`config.mk`:
```
export PLATFORM = asap7
export DESIGN_NAME = clk_div_gen
export DESIGN_NICKNAME = d
export VERILOG_FILES = /design/src/rtl/clk_div_pkg.sv /design/src/rtl/clk_div_chan.sv /design/src/rtl/clk_div_gen.sv
export SDC_FILE = /design/constraint.sdc
export NUM_CORES = 1
export LEC_CHECK = 0
export ABC_AREA = 1
export BUFFER_PORTS_ARGS = -buffer_cell BUFx2_ASAP7_75t_R
export CORE_MARGIN = 2
export CORE_UTILIZATION = 35
export CORNER = BC
export DETAILED_ROUTE_END_ITERATION = 10
export PLACE_DENSITY = 0.64
export RECOVER_POWER = 25
export SETUP_SLACK_MARGIN = 10.0
export SLEW_MARGIN = 10
export SYNTH_ARGS = -nofsm -noshare
export SYNTH_HDL_FRONTEND = slang
export SYNTH_SLANG_ARGS = --single-unit
```
`constraint.sdc`:
```
# times in ps, capacitances in fF
create_clock -name clk -period 450 [get_ports clk]
set_clock_uncertainty 15 [all_clocks]
set_input_delay 90 -clock clk [delete_from_list [all_inputs] [get_ports clk]]
set_output_delay 90 -clock clk [all_outputs]
set_load 5 [all_outputs]
```
`src/rtl/clk_div_pkg.sv`:
```
// rtl/clk_div_pkg.sv - shared types and helpers for the clock-enable generator
// Contents:
//   lock_state_t : global lock-emulation FSM states
//   clog2        : bits needed to represent values 0..value-1 (minimum 1)
package clk_div_pkg;

  typedef enum logic [1:0] {
    ST_RESET   = 2'd0,
    ST_LOCKING = 2'd1,
    ST_LOCKED  = 2'd2
  } lock_state_t;

  function automatic int clog2(input int value);
    int w;
    w = 0;
    for (int i = 0; i < 31; i++) begin
      if ((32'sd1 << i) < value) begin
        w = i + 1;
      end
    end
    return (w == 0) ? 1 : w;
  endfunction

endpackage

```
`src/rtl/clk_div_chan.sv`:
```
// rtl/clk_div_chan.sv - one divider channel: counter, pending ratio, registered strobes
// Ports:
//   clk, rst        : system clock, synchronous active-low reset
//   i_div_val       : requested ratio (captured on i_div_load)
//   i_div_load      : one-cycle strobe, queues i_div_val until the next wrap
//   i_sync          : one-cycle strobe, forces phase 0 and applies any queued ratio
//   o_clk_en        : one-cycle enable, high once per divided period
//   o_clk_div       : registered divided square wave (data use only)
//   o_pend          : a queued ratio has not yet been applied
module clk_div_chan
  import clk_div_pkg::*;
#(
  parameter int CNT_W       = 8,
  parameter int DEFAULT_DIV = 4
) (
  input  logic             clk,
  input  logic             rst,
  input  logic [CNT_W-1:0] i_div_val,
  input  logic             i_div_load,
  input  logic             i_sync,
  output logic             o_clk_en,
  output logic             o_clk_div,
  output logic             o_pend
);

  localparam logic [CNT_W-1:0] DIV_RST = CNT_W'(DEFAULT_DIV);
  localparam logic [CNT_W-1:0] ONE     = CNT_W'(1);

  logic [CNT_W-1:0] r_cnt;
  logic [CNT_W-1:0] r_div_cur;
  logic [CNT_W-1:0] r_div_pend;
  logic             r_pend;
  logic             r_clk_en;
  logic             r_clk_div;

  logic [CNT_W-1:0] w_cnt_nxt;
  logic [CNT_W-1:0] w_div_nxt;
  logic [CNT_W-1:0] w_div_pend_nxt;
  logic             w_pend_nxt;
  logic             w_bypass;
  logic             w_wrap;
  logic             w_bypass_nxt;
  logic             w_en_nxt;
  logic             w_sq_nxt;

  always_comb begin
    w_cnt_nxt      = r_cnt + ONE;
    w_div_nxt      = r_div_cur;
    w_div_pend_nxt = r_div_pend;
    w_pend_nxt     = r_pend;

    // Ratios 0 and 1 both mean "every cycle": the counter parks at 0 and
    // every edge counts as a wrap, so a queued ratio lands on the next edge.
    w_bypass = (r_div_cur <= ONE);
    w_wrap   = w_bypass || (r_cnt == (r_div_cur - ONE));

    if (i_sync) begin
      w_cnt_nxt  = '0;
      w_pend_nxt = 1'b0;
      if (i_div_load) begin
        w_div_nxt = i_div_val;
      end else if (r_pend) begin
        w_div_nxt = r_div_pend;
      end
    end else begin
      if (w_wrap) begin
        w_cnt_nxt = '0;
        // Ratio changes only at the wrap so the current period completes
        // cleanly and no runt pulse appears.
        if (r_pend) begin
          w_div_nxt  = r_div_pend;
          w_pend_nxt = 1'b0;
        end
      end
      // A load on the wrap edge itself is queued for the following wrap;
      // a later load simply overwrites the queued value.
      if (i_div_load) begin
        w_div_pend_nxt = i_div_val;
        w_pend_nxt     = 1'b1;
      end
    end

    // Outputs are derived from the next counter/ratio so they register in
    // step with the counter they describe.
    w_bypass_nxt = (w_div_nxt <= ONE);
    w_en_nxt     = w_bypass_nxt || (w_cnt_nxt == (w_div_nxt - ONE));
    w_sq_nxt     = !w_bypass_nxt && (w_cnt_nxt < (w_div_nxt >> 1));
  end

  always_ff @(posedge clk) begin
    if (!rst) begin
      r_cnt      <= '0;
      r_div_cur  <= DIV_RST;
      r_div_pend <= DIV_RST;
      r_pend     <= 1'b0;
      r_clk_en   <= 1'b0;
      r_clk_div  <= 1'b0;
    end else begin
      r_cnt      <= w_cnt_nxt;
      r_div_cur  <= w_div_nxt;
      r_div_pend <= w_div_pend_nxt;
      r_pend     <= w_pend_nxt;
      r_clk_en   <= w_en_nxt;
      r_clk_div  <= w_sq_nxt;
    end
  end

  assign o_clk_en  = r_clk_en;
  assign o_clk_div = r_clk_div;
  assign o_pend    = r_pend;

endmodule

```
`src/rtl/clk_div_gen.sv`:
```
// rtl/clk_div_gen.sv - multi-channel programmable clock-enable generator with lock emulation
// Ports:
//   clk      : system clock, all logic on the rising edge
//   rst      : synchronous active-low reset
//   div_val  : per-channel ratio, channel i at [i*CNT_W +: CNT_W]
//   div_load : per-channel load strobe for div_val
//   sync     : realigns every channel to phase 0
//   clk_en   : per-channel single-cycle enable strobe
//   clk_div  : per-channel registered divided square wave
//   ready    : lock interval elapsed and no channel has a queued ratio
module clk_div_gen
  import clk_div_pkg::*;
#(
  parameter int NUM_CH      = 2,
  parameter int CNT_W       = 8,
  parameter int LOCK_CYCLES = 16,
  parameter int DEFAULT_DIV = 4
) (
  input  logic                    clk,
  input  logic                    rst,
  input  logic [NUM_CH*CNT_W-1:0] div_val,
  input  logic [NUM_CH-1:0]       div_load,
  input  logic                    sync,
  output logic [NUM_CH-1:0]       clk_en,
  output logic [NUM_CH-1:0]       clk_div,
  output logic                    ready
);

  localparam int               LCK_W    = clog2(LOCK_CYCLES + 1);
  localparam logic [LCK_W-1:0] LOCK_TGT = LCK_W'(LOCK_CYCLES);

  lock_state_t      r_state;
  lock_state_t      w_state_nxt;
  logic [LCK_W-1:0] r_lock_cnt;
  logic [LCK_W-1:0] w_lock_cnt_nxt;
  logic             w_locked;
  logic [NUM_CH-1:0] w_pend;

  for (genvar g = 0; g < NUM_CH; g++) begin : g_chan
    clk_div_chan #(
      .CNT_W       (CNT_W),
      .DEFAULT_DIV (DEFAULT_DIV)
    ) u_chan (
      .clk        (clk),
      .rst        (rst),
      .i_div_val  (div_val[g*CNT_W +: CNT_W]),
      .i_div_load (div_load[g]),
      .i_sync     (sync),
      .o_clk_en   (clk_en[g]),
      .o_clk_div  (clk_div[g]),
      .o_pend     (w_pend[g])
    );
  end

  always_ff @(posedge clk) begin
    if (!rst) begin
      r_state    <= ST_RESET;
      r_lock_cnt <= '0;
    end else begin
      r_state    <= w_state_nxt;
      r_lock_cnt <= w_lock_cnt_nxt;
    end
  end

  // r_lock_cnt holds the number of edges seen since reset release, so the
  // FSM is LOCKED right after edge LOCK_CYCLES.
  always_comb begin
    w_state_nxt    = r_state;
    w_lock_cnt_nxt = r_lock_cnt;
    w_locked       = 1'b0;
    case (r_state)
      ST_RESET: begin
        w_lock_cnt_nxt = LCK_W'(1);
        w_state_nxt    = (w_lock_cnt_nxt == LOCK_TGT) ? ST_LOCKED : ST_LOCKING;
      end
      ST_LOCKING: begin
        w_lock_cnt_nxt = r_lock_cnt + LCK_W'(1);
        if (w_lock_cnt_nxt == LOCK_TGT) begin
          w_state_nxt = ST_LOCKED;
        end
      end
      ST_LOCKED: begin
        w_locked = 1'b1;
      end
      default: begin
        w_state_nxt = ST_RESET;
      end
    endcase
  end

  assign ready = w_locked & ~(|w_pend);

endmodule
```
`asap7_excerpts/config.mk`:
```
# From asap7/config.mk (excerpt)
# A value set with ?= is a default, which the design's own settings replace.
export DONT_USE_CELLS          = *x1p*_ASAP7* *xp*_ASAP7*
export DONT_USE_CELLS          += SDF* ICG*
export PLACE_DENSITY ?= 0.60
export MIN_ROUTING_LAYER       ?= M2
export MIN_CLK_ROUTING_LAYER   ?= M4
export MAX_ROUTING_LAYER       ?= M7
```
`asap7_excerpts/tech.lef`:
```
# From asap7/lef/asap7_tech_1x_201209.lef (excerpt)
LAYER M1
  TYPE ROUTING ;
  DIRECTION VERTICAL ;
  PITCH 0.036 ;
  WIDTH 0.018 ;
END M1
LAYER M2
  TYPE ROUTING ;
  DIRECTION HORIZONTAL ;
  WIDTH 0.018 ;
  PITCH 0.045 0.036 ;
END M2
LAYER M3
  TYPE ROUTING ;
  DIRECTION VERTICAL ;
  PITCH 0.036 ;
  WIDTH 0.018 ;
END M3
LAYER M4
  TYPE ROUTING ;
  DIRECTION HORIZONTAL ;
  PITCH 0.048 ;
  WIDTH 0.024 ;
END M4
LAYER M5
  TYPE ROUTING ;
  DIRECTION VERTICAL ;
  PITCH 0.048 ;
  WIDTH 0.024 ;
END M5
LAYER M6
  TYPE ROUTING ;
  DIRECTION HORIZONTAL ;
  PITCH 0.064 ;
  WIDTH 0.032 ;
END M6
LAYER M7
  TYPE ROUTING ;
  DIRECTION VERTICAL ;
  PITCH 0.064 ;
  WIDTH 0.032 ;
  TYPE ROUTING ;
  DIRECTION VERTICAL ;
END M7
# From asap7/lef/asap7sc7p5t_28_R_1x_220121a.lef (excerpt)
SITE asap7sc7p5t
  CLASS CORE ;
  SIZE 0.054 BY 0.270 ;
END asap7sc7p5t
```
`asap7_excerpts/setRC.tcl`:
```
# From asap7/setRC.tcl (excerpt)
# Resistance in kohm and capacitance in fF, per um of wire. Final timing uses extracted values instead.
set_layer_rc -layer M2 -resistance 4.62311E-02 -capacitance 1.84542E-01
set_layer_rc -layer M3 -resistance 3.63251E-02 -capacitance 1.53955E-01
set_layer_rc -layer M4 -resistance 2.03083E-02 -capacitance 1.89434E-01
set_layer_rc -layer M5 -resistance 1.93005E-02 -capacitance 1.71593E-01
set_layer_rc -layer M6 -resistance 1.18619E-02 -capacitance 1.76146E-01
set_layer_rc -layer M7 -resistance 1.25311E-02 -capacitance 1.47030E-01
set_wire_rc -signal -resistance 3.23151E-02 -capacitance 1.73323E-01
set_wire_rc -clock -resistance 5.13971E-02 -capacitance 1.44549E-01
```
`asap7_excerpts/cells.lib`:
```
/* An excerpt, not the whole library; the values are those that the flow read. It holds, for a
   selection of cell families, the type with the most total area after synthesis (run 1). Some cells
   of the worst setup path after layout (run 1) are included. Some of that path's arcs have their
   delay table, in full. All files have the units and conditions of the first. Everything else is
   left out. */
/* asap7/lib/NLDM/asap7sc7p5t_AO_RVT_FF_nldm_211120.lib.gz */
library (asap7sc7p5t_AO_RVT_FF_nldm_211120) {
  delay_model : table_lookup;
  capacitive_load_unit (1,ff);
  leakage_power_unit : "1pW";
  time_unit : "1ps";
  voltage_unit : "1V";
  nom_temperature : 0;
  nom_voltage : 0.77;
  operating_conditions (PVT_0P77V_0C) {
    process : 1;
    temperature : 0;
    voltage : 0.77;
  }
  lu_table_template (delay_template_7x7_x1) {
    variable_1 : input_net_transition;
    variable_2 : total_output_net_capacitance;
  }
  cell (AOI21x1_ASAP7_75t_R) {
    area : 0.11664;
    pin (Y) {
      direction : output;
      function : "(!A1 * !B) + (!A2 * !B)";
      timing () {
        related_pin : "A2";
        timing_sense : negative_unate;
        timing_type : combinational;
        cell_rise (delay_template_7x7_x1) {
          index_1 ("5, 10, 20, 40, 80, 160, 320");
          index_2 ("0.36, 0.72, 1.44, 2.88, 5.76, 11.52, 23.04");
          values ( \
            "6.61904, 7.57595, 9.43794, 13.1391, 20.4504, 35.0378, 64.2007", \
            "7.76555, 8.77546, 10.6628, 14.3608, 21.6687, 36.3202, 65.4578", \
            "9.39493, 10.5845, 12.7651, 16.7629, 24.143, 38.7732, 67.8957", \
            "11.7534, 13.1869, 15.8286, 20.4805, 28.7235, 43.594, 72.5818", \
            "15.2158, 17.0023, 20.3459, 26.1667, 36.0269, 52.7429, 82.5106", \
            "20.6427, 22.9044, 27.1395, 34.3163, 46.5634, 66.3428, 100.886", \
            "29.273, 32.1719, 37.6842, 47.0505, 62.379, 87.3435, 128.041" \
          );
        }
      }
    }
    pin (A1) {
      direction : input;
      capacitance : 1.23979;
    }
    pin (A2) {
      direction : input;
      capacitance : 1.08977;
    }
    pin (B) {
      direction : input;
      capacitance : 1.24162;
    }
  }
}
/* asap7/lib/NLDM/asap7sc7p5t_OA_RVT_FF_nldm_211120.lib.gz */
library (asap7sc7p5t_OA_RVT_FF_nldm_211120) {
  cell (OAI21x1_ASAP7_75t_R) {
    area : 0.11664;
    leakage_power () {
      value : 91.5746;
    }
    pin (Y) {
      direction : output;
      function : "(!A1 * !A2) + (!B)";
    }
    pin (A1) {
      direction : input;
      capacitance : 1.23921;
    }
    pin (A2) {
      direction : input;
      capacitance : 1.07892;
    }
    pin (B) {
      direction : input;
      capacitance : 1.37889;
    }
  }
}
/* asap7/lib/NLDM/asap7sc7p5t_SIMPLE_RVT_FF_nldm_211120.lib.gz */
library (asap7sc7p5t_SIMPLE_RVT_FF_nldm_250407) {
  lu_table_template (delay_template_7x7) {
    variable_1 : input_net_transition;
    variable_2 : total_output_net_capacitance;
  }
  cell (NAND2x1_ASAP7_75t_R) {
    area : 0.08748;
    cell_leakage_power : 73.0228;
    leakage_power () {
      value : 73.0228;
    }
    pin (Y) {
      direction : output;
      function : "(!A) + (!B)";
      timing () {
        related_pin : "A";
        timing_sense : negative_unate;
        timing_type : combinational;
        cell_fall (delay_template_7x7) {
          index_1 ("5, 10, 20, 40, 80, 160, 320");
          index_2 ("0.72, 1.44, 2.88, 5.76, 11.52, 23.04, 46.08");
          values ( \
            "5.66927, 7.16922, 10.1039, 15.9125, 27.5107, 50.6501, 96.9405", \
            "6.52672, 8.19198, 11.166, 17.006, 28.6087, 51.7564, 98.1068", \
            "7.63134, 9.55224, 12.9468, 19.0134, 30.6546, 53.8143, 100.117", \
            "8.94421, 11.3913, 15.4823, 22.4075, 34.6387, 57.8623, 104.193", \
            "9.953, 13.2663, 18.6856, 27.2252, 41.2865, 65.868, 112.31", \
            "9.6086, 14.2916, 21.6946, 33.1222, 50.7565, 79.1378, 128.274", \
            "6.20106, 12.6839, 22.9249, 38.5928, 61.92, 97.5273, 154.559" \
          );
        }
      }
    }
    pin (A) {
      direction : input;
      capacitance : 1.07898;
    }
    pin (B) {
      direction : input;
      capacitance : 1.08055;
    }
  }
  cell (NOR2x1_ASAP7_75t_R) {
    area : 0.08748;
    cell_leakage_power : 45.8729;
    leakage_power () {
      value : 45.8729;
    }
    pin (Y) {
      direction : output;
      function : "(!A * !B)";
    }
    pin (A) {
      direction : input;
      capacitance : 1.08944;
    }
    pin (B) {
      direction : input;
      capacitance : 1.10419;
    }
  }
}
/* asap7/lib/NLDM/asap7sc7p5t_SEQ_RVT_FF_nldm_220123.lib */
library (asap7sc7p5t_SEQ_RVT_FF_nldm_220123) {
  cell (DFFHQNx1_ASAP7_75t_R) {
    area : 0.2916;
    leakage_power () {
      value : 150.698;
    }
    pin (QN) {
      direction : output;
      function : "IQN";
    }
    pin (CLK) {
      direction : input;
      capacitance : 0.52201;
    }
    pin (D) {
      direction : input;
      capacitance : 0.62135;
    }
    ff (IQN,IQNN) {
      clocked_on : "CLK";
      next_state : "!D";
    }
  }
}
```
Yosys cells after proc, flatten, opt, wreduce, memory -nomap -nowiden:

Index checks and enable logic that the tools add are counted.

* bitwise operators: 5
* magnitude comparators: 6
* reductions and logical operators: 17
* multiplexer cells: 20
* add/subtract/negate cells: 7
* eq/ne operators: 8

Operators with widths (count)
* 2-to-1 mux 8 bit: 12
* == test 8 bit: 4
* <= comparator 8 x 1 -> 1 bit, second input constant: 4
* subtractor 8 x 1 -> 8 bit, second input constant: 4
* adder 8 x 1 -> 8 bit, second input constant: 2
* less-than comparator 8 x 7 -> 1 bit: 2
* case mux 5 bit (2 select lines): 1
* case mux 2 bit (3 select lines): 1
* AND reduction 2 bit: 3
* nonzero test 2 bit: 3
* adder 5 x 1 -> 5 bit, second input constant: 1
* == test 5 bit, second input constant: 1
* 2-to-1 mux 1 bit: 5
* logical OR 1 bit: 4
* NOT 1 bit: 4
* OR reduction 2 bit: 2
* == test 2 x 1 -> 1 bit, second input constant: 1
* == test 2 bit, second input constant: 1
* logical AND 1 bit: 2
* zero test 1 bit: 2
* zero test 2 bit: 1
* 2-to-1 mux 2 bit: 1
* != test 2 bit, second input constant: 1
* AND 1 bit: 1

* bits of input ports: 21
* register bits after elaboration: 61
* output and inout bits: 5
* logic and storage cells: 77

Longest topological paths before layout:

Gate-level depths: netlist (run 1).

* depth after elaboration: 8
* mapped depth: 22
* mapped depth without buffers: 21

By module:

A second synthesis (run 1) with hierarchy kept.

* cell total of the unflattened synthesis: 781
* area, all modules: 86.591 um^2

Modules (own cells, without submodules)
* clk_div_chan: instances 2, sequential area each 7.873 um^2, area each 40.634 um^2, cells each 370
* clk_div_gen: instances 1, sequential area each 2.041 um^2, area each 5.322 um^2, cells each 41

Worst setup path before layout (run 1):

No wires, ideal clock.

* path type: register to register
* start point: register g_chan[1].u_chan.r_div_cur[2]
* end point: register g_chan[1].u_chan.r_clk_en
* setup slack: 74.1 ps
* stages on the path, launching flop included: 19
* arrival time: 349.8 ps
* setup time: 11.1 ps
* data required time: 423.9 ps
* path buffers: 0
* period minus slack after synthesis: 375.9 ps
* cell sequence: DFFHQNx1 -> NAND2x1 -> NOR2x2 -> AOI21x1 -> NOR2x1 -> XOR2x2 -> NAND2x1 -> OAI21x1 -> NAND2x1 -> NAND2x1 -> AOI21x1 -> NAND2x2 -> NOR2x1 -> AOI21x1 -> NOR2x1 -> XOR2x2 -> NOR2x1 -> NAND2x1 -> AOI21x1

* word-level cells in the longest chain between the ends: 8
* elaborated cells on any way between the ends: 14
* classes of those cells: add/sub: 2; order compare: 2; eq/ne: 2; mux: 6; reduce/logical: 2

RTL lines
* start, declared: line clk_div_chan.sv:30 `logic [CNT_W-1:0] r_div_cur;`
* start signal, assigned: line clk_div_chan.sv:100 `r_div_cur <= w_div_nxt;`
* subtractor 8 x 1 -> 8 bit: line clk_div_chan.sv:55 `w_wrap = w_bypass || (r_cnt == (r_div_cur - ONE));`
* == test 8 bit: line clk_div_chan.sv:55
* logical OR 1 bit: line clk_div_chan.sv:55
* 2-to-1 mux 8 bit: line clk_div_chan.sv:66 `if (w_wrap) begin`
* 2-to-1 mux 8 bit: line clk_div_chan.sv:57 `if (i_sync) begin`
* subtractor 8 x 1 -> 8 bit: line clk_div_chan.sv:86 `w_en_nxt = w_bypass_nxt || (w_cnt_nxt == (w_div_nxt - ONE));`
* == test 8 bit: line clk_div_chan.sv:86
* logical OR 1 bit *: line clk_div_chan.sv:86
* end signal, assigned: line clk_div_chan.sv:103 `r_clk_en <= w_en_nxt;`
* end, declared: line clk_div_chan.sv:33 `logic r_clk_en;`

Mark *: on every way between the ends. The rest lies on a longest branch, timed or not.
A chain may end at the register's enable or synchronous reset.

Worst setup path in the final report (run 1):

Ends and elaborated chain as after synthesis.

Cells and area after synthesis (run 1), for the excerpt's cell types:

Instances and area
* DFFHQNx1: count 61, area of all instances 17.788 um^2
* NAND2x1: count 106, area of all instances 9.273 um^2
* NOR2x1: count 93, area of all instances 8.136 um^2
* OAI21x1: count 49, area of all instances 5.715 um^2
* AOI21x1: count 44, area of all instances 5.132 um^2
* types not in the excerpt (29): count 343, area of all instances 30.866 um^2
* all cells: count 696, area of all instances 76.910 um^2

Slew, load and delay along the final worst setup path (run 1):

Loads are pin plus wire capacitance. Wire resistance can move a delay away from a plain table lookup.

* path type: register to register
* clock arrival at the launching flip-flop: 45.3 ps

Arcs
* DFFHQNx1: timing arc CLK to QN, edge in and out rise to fall, input wire delay 0.0 ps, input slew 14.9 ps, load capacitance 4.94 fF, arc delay 50.6 ps, arrival at the output 95.9 ps
* NAND2x1: timing arc A to Y, edge in and out fall to rise, input wire delay 0.1 ps, input slew 36.1 ps, load capacitance 6.06 fF, arc delay 32.7 ps, arrival at the output 128.7 ps
* NOR2x2: timing arc A to Y, edge in and out rise to fall, input wire delay 0.4 ps, input slew 45.5 ps, load capacitance 6.99 fF, arc delay 24.2 ps, arrival at the output 153.3 ps
* NAND3x1: timing arc A to Y, edge in and out fall to rise, input wire delay 1.0 ps, input slew 30.3 ps, load capacitance 3.63 fF, arc delay 23.2 ps, arrival at the output 177.6 ps
* XOR2x2: timing arc A to Y, edge in and out rise to fall, input wire delay 0.2 ps, input slew 34.9 ps, load capacitance 1.12 fF, arc delay 26.9 ps, arrival at the output 204.7 ps
* NAND2x1: timing arc B to Y, edge in and out fall to rise, input wire delay 0.1 ps, input slew 8.2 ps, load capacitance 1.15 fF, arc delay 8.5 ps, arrival at the output 213.2 ps
* NOR2x1: timing arc B to Y, edge in and out rise to fall, input wire delay 0.1 ps, input slew 12.1 ps, load capacitance 1.27 fF, arc delay 9.0 ps, arrival at the output 222.4 ps
* AOI21x1: timing arc A1 to Y, edge in and out fall to rise, input wire delay 0.1 ps, input slew 10.8 ps, load capacitance 8.08 fF, arc delay 26.4 ps, arrival at the output 248.9 ps
* BUFx6f: timing arc A to Y, edge in and out rise to rise, input wire delay 2.1 ps, input slew 54.4 ps, load capacitance 8.99 fF, arc delay 23.5 ps, arrival at the output 274.5 ps
* NAND2x1: timing arc B to Y, edge in and out rise to fall, input wire delay 0.4 ps, input slew 14.2 ps, load capacitance 1.19 fF, arc delay 8.1 ps, arrival at the output 283.0 ps
* NAND2x1: timing arc B to Y, edge in and out fall to rise, input wire delay 0.1 ps, input slew 10.2 ps, load capacitance 1.14 fF, arc delay 9.0 ps, arrival at the output 292.1 ps
* AOI21x1: timing arc A2 to Y, edge in and out rise to fall, input wire delay 0.1 ps, input slew 13.7 ps, load capacitance 7.13 fF, arc delay 20.3 ps, arrival at the output 312.5 ps
* NAND2x2: timing arc A to Y, edge in and out fall to rise, input wire delay 1.0 ps, input slew 38.6 ps, load capacitance 6.13 fF, arc delay 24.8 ps, arrival at the output 338.3 ps
* NOR2x1: timing arc B to Y, edge in and out rise to fall, input wire delay 0.6 ps, input slew 29.6 ps, load capacitance 3.51 fF, arc delay 19.3 ps, arrival at the output 358.2 ps
* AOI21x1: timing arc A2 to Y, edge in and out fall to rise, input wire delay 0.1 ps, input slew 25.7 ps, load capacitance 1.21 fF, arc delay 12.9 ps, arrival at the output 371.2 ps
* NOR2x1: timing arc B to Y, edge in and out rise to fall, input wire delay 0.1 ps, input slew 18.3 ps, load capacitance 1.04 fF, arc delay 9.6 ps, arrival at the output 381.0 ps
* XOR2x2: timing arc A to Y, edge in and out fall to fall, input wire delay 0.0 ps, input slew 14.0 ps, load capacitance 1.23 fF, arc delay 21.2 ps, arrival at the output 402.2 ps
* NOR2x1: timing arc B to Y, edge in and out fall to rise, input wire delay 0.1 ps, input slew 8.0 ps, load capacitance 1.17 fF, arc delay 8.0 ps, arrival at the output 410.3 ps
* NAND2x1: timing arc A to Y, edge in and out rise to fall, input wire delay 0.1 ps, input slew 10.8 ps, load capacitance 1.18 fF, arc delay 7.6 ps, arrival at the output 418.1 ps
* AOI21x1: timing arc A2 to Y, edge in and out fall to rise, input wire delay 0.1 ps, input slew 10.0 ps, load capacitance 0.74 fF, arc delay 8.8 ps, arrival at the output 427.0 ps

* arrival time: 427.0 ps
* data required time: 470.2 ps
* setup slack: 43.2 ps

==> run summary, run 1 <==
Of the total synthesized cell area, the portion taken by AND, OR, NAND and NOR gates is 0.358. The xor and xnor area share after synthesis is 0.0709. The routed layout has 5256 vias.

Relative to the synthesized area, the layout overhead comes to 6.96%. The data arrival time of the critical path came out at 427 ps. The number of nets in the synthesized netlist came out at 717.

Leaving out fill and tap cells, the most frequent cell in the layout is INVx1_ASAP7_75t_R. Internal power comes to 422 uW. The end point of the critical path is g_chan[1].u_chan.o_clk_en$_SDFF_PN0_. The global routing usage on M2 came out at 0.120. The total setup buffers inserted after CTS came out at 0. The floorplan step defined a core boundary enclosing 215 um2.

The post-placement setup slack came out at 42.0 ps. The sequential share of power came out at 0.350. The top cell types in the final layout, fill and taps aside, are INVx1_ASAP7_75t_R (107), NAND2x1_ASAP7_75t_R (106), NOR2x1_ASAP7_75t_R (93), DFFHQNx1_ASAP7_75t_R (61), OAI21x1_ASAP7_75t_R (49). The clock insertion delay at the later pin of the skew report came out at 46 ps.

The die is 18.8 um tall. The post-detailed-route wirelength per cell is 1.73 um. For this run, the share of the core covered by cells in the final layout is 0.383. The post-CTS resize count is 0. The sequential element share of the synthesized area is 0.231.

The average footprint of a synthesized cell is 0.111 um2. The timing startpoint of the critical path is g_chan[1].u_chan.r_div_cur[2]$_SDFF_PN1_. On the final layout, the worst hold slack is 20.8 ps. The net switching component of the power came out at 239 uW. The setup path with the least slack is of type flip-flop to flip-flop. The post-CTS clock slew at the launch and capture registers of the worst setup and hold paths is 15 ps. The number of diodes added for antenna fixing came out at 0. The fraction of final layout cells with drive strength greater than 1 came out at 0.234. The tree is rooted in a BUFx4_ASAP7_75t_R. The detailed placement HPWL is 1140 um. The count of unresolved DRC violations after routing came out at 0.

The worst register-to-register path ends at g_chan[1].u_chan.o_clk_en$_SDFF_PN0_. The total iterations of the first detailed-routing run is 3. The path class of the tightest hold or removal check is flip-flop to flip-flop. The filler cell count came out at 1079. The normalized max-slew margin is 0.621. The shortest clock period the worst path allows after layout is 407 ps.

The maximum resistive drop on vdd came out at 1780 uV. STA classifies the critical path startpoint as a flip-flop. The post-place instance area is 80.4 um2. Of the total power, the share spent switching nets is 0.362. The deepest clock path buffer count is 2. The overall die area is 354 um2. The via count of the first global-routing pass came out at 4804. The post-synthesis adder-cell area fraction is 0.00341.

In the global route stage, overall resource usage came out at 0.0497. The total overflow reported by the global router came out at 0. The initial core utilization came out at 0.358. The number of buffers inserted by hold repair at cts is 0.

The number of buffers created by CTS came out at 9. STA classifies the critical path endpoint as a flip-flop. The static power due to leakage came out at 51.6 nW. The maximum number of pins on one net before global-route repair came out at 35.

After synthesis, the largest family of logic cells by area is simple AND/OR/NAND/NOR gates. The peak-usage layer in the global routing report is M2. The global-route wire length before repair is 2340 um. The flow ran to the end, and the final reports show no timing, DRC or antenna violations.

The count of port buffers added during placement came out at 25. The depth of the worst register-to-register path is 19. The synthesized netlist occupies a cell area of 76.9 um2.

The final cell area excluding filler cells is 82.3 um2. The number of maximum-capacitance constraint violations came out at 0. The setup violation total in the final timing report came out at 0. The clock power share came out at 0.269. After layout, the worst setup slack is 43.2 ps. The detail-routed via count per cell is 6.36. The slew at the pin with the worst max-slew slack came out at 121 ps.

The TritonCTS clock tree is built. The number of levels the H-tree was split into is 3. The startpoint identified for the worst register-to-register timing path is g_chan[1].u_chan.r_div_cur[2]$_SDFF_PN1_. The instance count of the mapped netlist is 696.

The share of the clock period used by the worst path after layout is 0.904. The M4 capacity usage during global routing came out at 0.0112. The count of routing violations after the opening detailed-route iteration is 70. The combinational power share is 0.381.

The I/O pin count came out at 26. The count of cell types in the netlist came out at 34. After routing, the total negative slack on setup checks comes to 0 ps. The power density over cell area is 8040 nW/um2.

The internal reg-to-reg setup slack is 43 ps. Derived from the worst setup path, the maximum achievable clock frequency is 2460 MHz. The final weighted congestion in routability-driven placement came out at 0.583. The count of state elements after synthesis came out at 61. Setup repair after global routing left no endpoint under its margin. The remaining number of nets flagged by the antenna check after routing came out at 0. The Yosys warning count is 1. The M3 capacity usage during global routing came out at 0.0940. The largest fanout of any net on the critical path came out at 8.

The final-stage net count came out at 734. The number of sinks on the clock net is 61. The row count is 54. The fraction of the mapped netlist area in compound gates came out at 0.244.

The final-report max-slew violation count is 0. The number of hold violations in the final report was 0. The die is 18.8 um wide.

The final layout contains routed wiring with a total length of 1430 um. The data required time of the worst path came out at 470 ps.
==> per-stage QoR <==
| step | instances | power, mW |
|---|---|---|
| 3_5_place_dp | 810 | 0.491 |
| 4_1_cts | 826 | 0.665 |
| 3_3_place_gp | 810 | 0.491 |
| 5_1_grt | 826 | 0.683 |
| 2_1_floorplan | 696 | 0.468 |
| 6_report | 826 | 0.662 |
==> final cells by class <==
| cell class | instances | area (um2) | area share |
|---|---|---|---|
| Clock buffer | 14 | 1.76 | 0.0214 |
| Clock inverter | 2 | 0.146 | 0.00177 |
| Inverter | 108 | 4.75 | 0.0578 |
| Multi-Input combinational cell | 500 | 52.0 | 0.632 |
| Sequential cell | 61 | 17.8 | 0.216 |
| Tap cell | 108 | 3.15 | 0.0383 |
| Timing Repair Buffer | 33 | 2.64 | 0.0321 |
==> sequential cells by signal, summed over array words and instances, names as in the netlist <==
signal,count
g_chan.u_chan.o_clk_div,2
g_chan.u_chan.o_clk_en,2
g_chan.u_chan.o_pend,2
g_chan.u_chan.r_cnt,16
g_chan.u_chan.r_div_cur,16
g_chan.u_chan.r_div_pend,16
r_lock_cnt,5
r_state,2
==> layer usage <==
metal | routed length, um | vias to the layer above
M7 | 0 | -
M6 | 0 | 0
M5 | 37 | 0
M4 | 78 | 31
M3 | 667 | 156
M2 | 650 | 2820
M1 | - | 2249
==> critical path, cell delays in order (launching register included) <==
cell                  delay, ps
DFFHQNx1_ASAP7_75t_R         51
NAND2x1_ASAP7_75t_R          33
NOR2x2_ASAP7_75t_R           24
NAND3x1_ASAP7_75t_R          23
XOR2x2_ASAP7_75t_R           27
NAND2x1_ASAP7_75t_R           8
NOR2x1_ASAP7_75t_R            9
AOI21x1_ASAP7_75t_R          26
BUFx6f_ASAP7_75t_R           24
NAND2x1_ASAP7_75t_R           8
NAND2x1_ASAP7_75t_R           9
AOI21x1_ASAP7_75t_R          20
NAND2x2_ASAP7_75t_R          25
NOR2x1_ASAP7_75t_R           19
AOI21x1_ASAP7_75t_R          13
NOR2x1_ASAP7_75t_R           10
XOR2x2_ASAP7_75t_R           21
NOR2x1_ASAP7_75t_R            8
NAND2x1_ASAP7_75t_R           8
AOI21x1_ASAP7_75t_R           9
==> power by group through the flow <==
stage          registers [mW]  clock network [mW]  logic, mW
2_1_floorplan           0.235                   0      0.233
3_3_place_gp            0.239                   0      0.252
3_5_place_dp            0.239                   0      0.253
4_1_cts                 0.232               0.180      0.253
5_1_grt                 0.232               0.186      0.264
6_report                0.232               0.178      0.252
==> worst min-delay path by stage <==
stage | cells past startpoint | endpoint | from | slack [ps]
2_1_floorplan | 1 | g_chan[1].u_chan.r_div_pend[0]$_SDFFE_PN0P_ | g_chan[1].u_chan.r_div_pend[0]$_SDFFE_PN0P_ | 20
3_3_place_gp | 1 | g_chan[1].u_chan.r_div_pend[7]$_SDFFE_PN0P_ | g_chan[1].u_chan.r_div_pend[7]$_SDFFE_PN0P_ | 21
3_5_place_dp | 1 | g_chan[1].u_chan.r_div_pend[7]$_SDFFE_PN0P_ | g_chan[1].u_chan.r_div_pend[7]$_SDFFE_PN0P_ | 21
4_1_cts | 1 | g_chan[1].u_chan.r_div_pend[7]$_SDFFE_PN0P_ | g_chan[1].u_chan.r_div_pend[7]$_SDFFE_PN0P_ | 21
5_1_grt | 1 | g_chan[1].u_chan.r_div_pend[7]$_SDFFE_PN0P_ | g_chan[1].u_chan.r_div_pend[7]$_SDFFE_PN0P_ | 22
6_report | 1 | g_chan[1].u_chan.r_div_pend[7]$_SDFFE_PN0P_ | g_chan[1].u_chan.r_div_pend[7]$_SDFFE_PN0P_ | 21
==> cells by family (layout without fill, tap and decap cells) <==
kind of cell / after synthesis / count (layout)
flip-flops: 61 / 61
XOR/XNOR: 34 / 34
adder cells (fa/ha/maj): 2 / 2
buffers and inverters: 135 / 157
AND/OR/NAND/NOR: 293 / 293
AO/OA/AOI/OAI: 171 / 171
==> cell usage after synthesis <==
cell	instances	area [um2]
AND2x2_ASAP7_75t_R	33	2.89
AND3x1_ASAP7_75t_R	21	1.84
AND4x1_ASAP7_75t_R	3	0.306
AO21x1_ASAP7_75t_R	35	3.06
AO22x1_ASAP7_75t_R	2	0.262
AO32x1_ASAP7_75t_R	1	0.117
AOI211x1_ASAP7_75t_R	1	0.175
AOI21x1_ASAP7_75t_R	44	5.13
AOI22x1_ASAP7_75t_R	2	0.292
BUFx2_ASAP7_75t_R	18	1.31
BUFx3_ASAP7_75t_R	3	0.262
BUFx4_ASAP7_75t_R	1	0.102
BUFx4f_ASAP7_75t_R	2	0.233
BUFx6f_ASAP7_75t_R	3	0.437
DFFHQNx1_ASAP7_75t_R	61	17.8
INVx1_ASAP7_75t_R	107	4.68
INVx3_ASAP7_75t_R	1	0.0729
MAJx2_ASAP7_75t_R	2	0.262
NAND2x1_ASAP7_75t_R	106	9.27
NAND2x2_ASAP7_75t_R	4	0.583
NAND3x1_ASAP7_75t_R	12	1.92
NOR2x1_ASAP7_75t_R	93	8.14
NOR2x2_ASAP7_75t_R	3	0.437
NOR3x1_ASAP7_75t_R	5	0.802
OA211x2_ASAP7_75t_R	12	1.40
OA21x2_ASAP7_75t_R	23	2.35
OA22x2_ASAP7_75t_R	2	0.292
OAI21x1_ASAP7_75t_R	49	5.72
OR2x2_ASAP7_75t_R	3	0.262
OR4x1_ASAP7_75t_R	7	0.714
OR4x2_ASAP7_75t_R	2	0.233
OR5x1_ASAP7_75t_R	1	0.117
XNOR2x2_ASAP7_75t_R	6	0.962
XOR2x2_ASAP7_75t_R	28	4.49
(Power assumes the default switching activity.)
==> run 2, diff against run 1 <==
==> constraint.sdc (replaced) <==
# times in ps, capacitances in fF
create_clock -name clk -period 450 [get_ports clk]
set_clock_uncertainty 15 [all_clocks]
set_input_delay 135 -clock clk [delete_from_list [all_inputs] [get_ports clk]]
set_output_delay 135 -clock clk [all_outputs]
set_load 5 [all_outputs]
==> run 2 against run 1 <==
Register-to-register slack lost 13 ps. First-iteration DRC count grew 8.6%. Sequential power is essentially flat. Clock power shrank 11%. Combinational power is essentially flat. Clock-buffer cell count grew 1. Critical path depth shrank 1. Largest cell class unchanged. Wire length shrank 0.28%. Die area is the same.
==> run summary, run 2 (same netlist as run 1, synthesis figures left out) <==
The flow ran to the end, and the final reports show no timing, DRC or antenna violations. The path class of the tightest hold or removal check is flip-flop to flip-flop. The deepest clock path buffer count is 2. Leaving out fill and tap cells, the most frequent cells in the layout are INVx1_ASAP7_75t_R (107), NAND2x1_ASAP7_75t_R (106), NOR2x1_ASAP7_75t_R (93), DFFHQNx1_ASAP7_75t_R (61), OAI21x1_ASAP7_75t_R (49). The normalized max-slew margin is 0.619. For this configuration, the core starts out at a cell density of 0.358. The data required time of the worst path is 470 ps. The filler cell count came out at 1063. In the routed layout, each cell is associated on average with a via count of 6.42. The wire length after detailed routing came out at 1430 um.

The overall die height is 18.8 um. The commonest non-fill, non-tap cell in the layout is INVx1_ASAP7_75t_R. At the pin with the least slew margin, the transition time is 122 ps. The post-CTS resize count is 0. In this run, post-CTS hold repair placed 0 buffers. By startpoint and endpoint, the worst setup path is classified as flip-flop to flip-flop. The overall track demand over capacity in global routing is 0.0496.

The post-CTS clock slew at the launch and capture registers of the worst setup and hold paths came out at 15 ps. The final-report max-slew violation count came out at 0. The post-placement setup slack came out at 29.4 ps.

The number of setup buffers added after CTS is 0. The detailed placement HPWL is 1160 um. The number of buffers created by CTS is 9.

The number of maximum-capacitance constraint violations came out at 0. The remaining number of nets flagged by the antenna check after routing came out at 0. The combinational power share is 0.392. The TritonCTS clock tree is built. Setup repair after global routing left no endpoint under its margin. The count of buffer and inverter cells on the critical path came out at 0. The via count of the first global-routing pass came out at 4880. Data arrives at the worst endpoint at 440 ps.

The count of port buffers added during placement came out at 25. The count of unresolved DRC violations after routing came out at 0. The design internal power came out at 406 uW.

The largest fanout of any net on the critical path came out at 13. The clock reaches the later pin of the worst-skew pair after 46 ps. The die outline width is 18.8 um. The core occupancy in the finished layout came out at 0.382. The worst register-to-register path has a setup slack of 30 ps.

The row count is 54. The largest registers in the layout are g_chan.u_chan.r_cnt (16), g_chan.u_chan.r_div_cur (16), g_chan.u_chan.r_div_pend (16). The global-route wire length before repair is 2350 um. The setup violation total in the final timing report came out at 0. On the critical path the largest part of the delay comes from simple AND/OR/NAND/NOR gates. For this design the total switching power over the nets is 235 uW.

The switching share of power came out at 0.367. The element type at the critical path end is a flip-flop. The M4 wirelength from detailed routing came out at 74 um. The slowest stage cell on the critical path is DFFHQNx1_ASAP7_75t_R. The power density over cell area came out at 7810 nW/um2. The overall die area is 354 um2. The I/O pin count came out at 26.

The area growth from synthesis to layout came out at 6.67%. The total overflow reported by the global router came out at 0. For this run, the detailed router's first-pass iteration total came to 4.

The maximum number of pins on one net before global-route repair is 35. The number of hold violations in the final report is 0. The smallest setup slack after layout is 30.0 ps. The share of the clock period used by the worst path after layout is 0.933. Routability-driven placement finished with a final weighted congestion of 0.552. The shortest clock period the worst path allows after layout came out at 420 ps. Adding up every negative setup slack in the final design gives 0 ps. The sequential share of power came out at 0.362. The clock power share is 0.246. STA classifies the critical path startpoint as a flip-flop.

For this run, the slowest stage of the critical path takes 57 ps. Walking the worst path, the cells encountered are NAND2x2 -> NOR2x2 -> NAND3x1 -> XOR2x2 -> NAND2x1 -> NOR2x1 -> AOI21x1 -> NAND2x1 -> NAND2x1 -> AOI21x1 -> NAND2x2 -> NOR2x1 -> AOI21x1 -> NOR2x1 -> XOR2x2 -> NOR2x1 -> NAND2x1 -> AOI21x1. The final-stage net count is 736. The hold slack is 20.8 ps. Based on the critical path, the design can be clocked at up to 2380 MHz. Once layout is done, the placed cells without fillers occupy 82.0 um2. The number of antenna diodes in the final layout is 0.

The worst-case IR drop observed on VDD is 2000 uV. The H-tree was split into 3 levels. The number of sinks on the clock net is 61. In this run, the number of DRC markers left after iteration 0 of detailed routing was 76.

The wire length on M3 came out at 661 um. The static power due to leakage is 51.1 nW. CTS placed an instance of BUFx4_ASAP7_75t_R at the clock tree root. The fraction of final layout cells with drive strength greater than 1 came out at 0.235. Dividing the detail-routed wire length by the instance count gives 1.73 um. The via count of the routed design came out at 5310. For this block, wires on M2 add up to 665 um. The post-place instance area came out at 80.4 um2. The core area is 215 um2.
run 2: cell count changes in the layout (fill, tap and decap cells not counted), sizes merged:
cell / before / now
BUF: 47 / 50
INV: 110 / 108
run 2: final timing paths:
kind              cells after the start                                         from                                          end
setup / recovery                     18     g_chan[1].u_chan.r_div_cur[1]$_SDFF_PN0_         g_chan[1].u_chan.o_clk_en$_SDFF_PN0_
hold / removal                        1  g_chan[1].u_chan.r_div_pend[3]$_SDFFE_PN0P_  g_chan[1].u_chan.r_div_pend[3]$_SDFFE_PN0P_
setup reg to reg                     18     g_chan[1].u_chan.r_div_cur[1]$_SDFF_PN0_         g_chan[1].u_chan.o_clk_en$_SDFF_PN0_
hold reg to reg                       1  g_chan[1].u_chan.r_div_pend[3]$_SDFFE_PN0P_  g_chan[1].u_chan.r_div_pend[3]$_SDFFE_PN0P_
run 2: area by class of cell:
| cell class | instances | area, um2 | share of cell area |
|---|---|---|---|
| inverters | 108 | 4.75 | 0.0579 |
| clock buffers | 15 | 1.65 | 0.0201 |
| multi-input cells | 500 | 52.0 | 0.634 |
| flip-flops and latches | 61 | 17.8 | 0.217 |
| well taps | 108 | 3.15 | 0.0384 |
| repair buffers | 35 | 2.68 | 0.0327 |
run 2: power by group through the flow:
| stage | clock network [mW] | logic [mW] | registers (mW) |
|---|---|---|---|
| after global placement | 0 | 0.251 | 0.239 |
| after floorplan | 0 | 0.233 | 0.235 |
| after detailed placement | 0 | 0.252 | 0.239 |
| final | 0.158 | 0.251 | 0.232 |
| after global routing | 0.167 | 0.263 | 0.233 |
| after CTS | 0.159 | 0.252 | 0.232 |
run 2: per-layer routing:
layer / global-route usage / share of wire / up-vias
M7: 0 / 0 / -
M6: 0 / 0 / 0
M1: - / - / 2252
M5: 0.0144 / 0.020 / 0
M4: 0.0104 / 0.052 / 25
M3: 0.0942 / 0.46 / 153
M2: 0.122 / 0.47 / 2880
run 2: per-stage QoR:
stage	instances	power [mW]
final	827	0.641
after global routing	827	0.663
after CTS	827	0.644
after detailed placement	812	0.491
after global placement	812	0.490
after floorplan	696	0.468
==> run 3, diff against run 2 <==
--- a/config.mk
+++ b/config.mk
@@ -5,11 +5,13 @@
 export SDC_FILE = /design/constraint.sdc
 export NUM_CORES = 1
 export LEC_CHECK = 0
-export ABC_AREA = 1
+export ABC_AREA = 0
 export BUFFER_PORTS_ARGS = -buffer_cell BUFx2_ASAP7_75t_R
+export CAP_MARGIN = 15
 export CORE_MARGIN = 2
 export CORE_UTILIZATION = 35
 export CORNER = BC
+export CTS_CLUSTER_DIAMETER = 50
 export DETAILED_ROUTE_END_ITERATION = 10
 export PLACE_DENSITY = 0.64
 export RECOVER_POWER = 25
==> run 3 against run 2 <==
Clock power barely moved. Sequential share of layout area is 1.9 points higher. Largest power group is now registers. Cell area down 8.0%. Synthesized cell count shrank 17%. Sequential power barely moved.
==> run summary, run 3 <==
In this run the worst hold path is classified as flip-flop to flip-flop. The H-tree generated during clock tree synthesis spans 3 levels. The maximum achievable frequency came out at 2490 MHz. The largest fanout of any net on the critical path came out at 14. The die is 18.4 um tall. The die outline width came out at 18.4 um. The detailed placement HPWL came out at 1130 um. Setup violations remaining at the end of the flow were counted as 0. The final cell area excluding filler cells came out at 75.5 um2. The global-route wire length before repair is 2380 um. The number of maximum-capacitance constraint violations came out at 0.

The share of the Yosys chip area taken by registers is 0.246. The power density over cell area came out at 7530 nW/um2. The share of the synthesized area in the top cell type is 0.246. Data arrives at the worst endpoint at 426 ps. The average footprint of a synthesized cell is 0.124 um2. The final-stage net count is 603.

The buffer cell driving the clock tree root is BUFx4_ASAP7_75t_R. The total overflow reported by the global router is 0. In this run the critical register-to-register path is captured at g_chan[0].u_chan.o_clk_div$_SDFF_PN0_. The floorplan has 52 rows. By area the synthesized netlist is led by DFFHQNx1_ASAP7_75t_R (25%), AND2x2_ASAP7_75t_R (6.5%), XNOR2x2_ASAP7_75t_R (6.2%), NAND2x1_ASAP7_75t_R (6.2%), OA211x2_ASAP7_75t_R (5.8%). The sum of negative setup slack came out at 0 ps. Setup slack on the worst reg-to-reg path comes out at 49 ps.

The static power due to leakage is 49.2 nW. The core occupancy in the finished layout came out at 0.377. The post-detailed-route wirelength per cell came out at 2.19 um. The run finished with clean final reports. The number of hold violations in the final report was 0. The clock period could shrink to 401 ps.

The final weighted congestion in routability-driven placement came out at 0.566. The count of unresolved DRC violations after routing is 0. Excluding fillers, the count of instances in the completed layout stands at 691. The count of cell types in the netlist is 50. Setup repair after global routing left no endpoint under its margin.

The overall track demand over capacity in global routing came out at 0.0535. The overall power after layout came out at 568 uW. Entering global routing, the biggest net connects 31 pins.

The critical path startpoint category is a flip-flop. Prior to clock tree synthesis, the placed netlist has a worst setup slack of 47.6 ps. Dividing the final minimum period by the clock period gives 0.891.

The detail-routed via count per cell is 7.52. In this run the critical register-to-register path is launched from g_chan[0].u_chan.r_div_cur[2]$_SDFF_PN1_. The library cell used most frequently in the layout, excluding fill and tap cells, is DFFHQNx1_ASAP7_75t_R. The largest registers in the layout are g_chan.u_chan.r_cnt (16), g_chan.u_chan.r_div_cur (16), g_chan.u_chan.r_div_pend (16). Post-CTS timing repair inserted 0 buffers for setup.

For this block, the routed nets add up to 1510 um of wire. The number of clock buffers added by TritonCTS is 9. The number of nets in the synthesized netlist is 602.

Leaving out fill and tap cells, the most frequent cells in the layout are DFFHQNx1_ASAP7_75t_R (61), AND2x2_ASAP7_75t_R (55), NAND2x1_ASAP7_75t_R (51), AO21x1_ASAP7_75t_R (41), AND3x1_ASAP7_75t_R (40). The critical path class is flip-flop to flip-flop. At the pin with the least slew margin, the transition time is 107 ps.

The final-report max-slew violation count came out at 0. The hold slack came out at 33.5 ps. The count of routing violations after the opening detailed-route iteration is 123.

The hold path startpoint is g_chan[0].u_chan.r_div_pend[2]$_SDFFE_PN1P_. The data required time of the worst path came out at 475 ps. The smallest setup slack after layout came out at 48.9 ps. The post-CTS clock slew at the launch and capture registers of the worst setup and hold paths is 15 ps. The clock net in this run drives a total of 61 sinks. The instance count of the mapped netlist came out at 581. The deepest clock path buffer count is 2.

The area growth from synthesis to layout came out at 4.63%. The normalized max-slew margin came out at 0.666. The total iterations of the first detailed-routing run came out at 4. The initial core utilization came out at 0.361. The via count of the first global-routing pass is 4864. The number of buffers inserted by hold repair at cts is 0. The element type at the critical path end is a flip-flop.

Summing all placed instances gives a cell area of 73.9 um2. In the final layout, the share of cells above drive strength 1 is 0.399. The overall die area is 337 um2. The later pin in the worst-skew pair is clocked with a latency of 48 ps. The depth of the worst register-to-register path is 11. For this run, asynchronously set or reset flops after synthesis account for 0. The most frequent cell after synthesis is DFFHQNx1_ASAP7_75t_R. The I/O pin count came out at 26. The core area came out at 200 um2. Summed over all instances, the cell type with the most area after synthesis is DFFHQNx1_ASAP7_75t_R.

The remaining number of nets flagged by the antenna check after routing is 0. The worst-case IR drop observed on VDD is 1640 uV. Following the worst setup path forward leads to its endpoint at g_chan[0].u_chan.o_clk_div$_SDFF_PN0_.

The Yosys warning count is 1. TritonCTS built the clock tree. The via count of the routed design came out at 5193. The most critical setup path has its startpoint at g_chan[0].u_chan.r_div_cur[2]$_SDFF_PN1_. The commonest cells after synthesis are DFFHQNx1_ASAP7_75t_R (61), AND2x2_ASAP7_75t_R (54), NAND2x1_ASAP7_75t_R (51). In this run, placement finished with an instance count of 675. The synthesized netlist occupies a cell area of 72.2 um2. The count of port buffers added during placement is 25.

In the synthesized netlist the dominant register cell turns out to be DFFHQNx1_ASAP7_75t_R. The repair_antennas step left the layout with diodes totalling 0. The filler cell count is 964. Post-CTS repair changed the size of 0 cells. The count of state elements after synthesis came out at 61.
[run 3: cell types whose count changed after synthesis, moves of 10 or more]
| cell | delta |
|---|---|
| AND2x2_ASAP7_75t_R | +21 |
| AND4x1_ASAP7_75t_R | +11 |
| OR3x1_ASAP7_75t_R | +20 |
| OAI21x1_ASAP7_75t_R | -41 |
| AOI21x1_ASAP7_75t_R | -41 |
| OA211x2_ASAP7_75t_R | +24 |
| INVx1_ASAP7_75t_R | -71 |
| AND3x1_ASAP7_75t_R | +19 |
| XNOR2x2_ASAP7_75t_R | +22 |
| OA21x2_ASAP7_75t_R | -10 |
| NOR2x1_ASAP7_75t_R | -59 |
| NAND2x1_ASAP7_75t_R | -55 |
[run 3: per-layer routing]
metal	vias up	wire length (um)	track usage
M1	2043	-	-
M5	0	33	0.0130
M6	0	0	0
M3	237	770	0.110
M7	-	0	0
M2	2884	618	0.119
M4	29	90	0.0163
[run 3: cells by family (layout without fill, tap and decap cells)]
| logic type | after synthesis | count (layout) | share of synthesized area |
|---|---|---|---|
| and+or+nand+nor | 254 | 254 | 0.335 |
| buffers and inverters | 76 | 82 | 0.0717 |
| AOI/OAI and AO/OA | 138 | 138 | 0.231 |
| DFF | 61 | 61 | 0.246 |
| adders and majority gates | 2 | 2 | 0.00364 |
| xor gates and xnor gates | 50 | 50 | 0.112 |
[run 3: cell type report]
type / instances / area [um2] / area share
clock buffers: 13 / 1.41 / 0.0187
multi-input cells: 444 / 49.1 / 0.651
inverters: 37 / 1.63 / 0.0216
flip-flops and latches: 61 / 17.8 / 0.236
repair buffers: 29 / 2.29 / 0.0303
clock inverters: 3 / 0.219 / 0.00290
well taps: 104 / 3.03 / 0.0402
[run 3: report_power, final]
group	switching, mW	leakage [nW]	internal, mW	total (mW)
combinational	0.0863	38.2	0.0932	0.180
clock	0.0797	1.23	0.0768	0.157
sequential	0.0163	9.77	0.216	0.232
total	0.182	49.2	0.386	0.568
[run 3: worst min-delay path by stage]
stage | endpoint | slack, ps | cells past startpoint
floorplan | g_chan[0].u_chan.r_div_pend[2]$_SDFFE_PN1P_ | 31 | 2
global placement | g_chan[0].u_chan.r_div_pend[2]$_SDFFE_PN1P_ | 32 | 2
detailed placement | g_chan[0].u_chan.r_div_pend[2]$_SDFFE_PN1P_ | 33 | 2
CTS | g_chan[0].u_chan.r_div_pend[2]$_SDFFE_PN1P_ | 34 | 2
global route | g_chan[0].u_chan.r_div_pend[2]$_SDFFE_PN1P_ | 35 | 2
finish | g_chan[0].u_chan.r_div_pend[2]$_SDFFE_PN1P_ | 34 | 2
[run 3: worst max-delay path: stages (launching register included)]
cell and delay [ps]:
DFFHQNx1_ASAP7_75t_R 56, AND4x1_ASAP7_75t_R 39, AND5x1_ASAP7_75t_R 34, NOR3x1_ASAP7_75t_R 16
AO211x2_ASAP7_75t_R 34, NAND2x2_ASAP7_75t_R 31, AOI221x1_ASAP7_75t_R 37, NAND2x1_ASAP7_75t_R 38
AND3x1_ASAP7_75t_R 24, AO221x1_ASAP7_75t_R 24, MAJx2_ASAP7_75t_R 20, OA211x2_ASAP7_75t_R 18
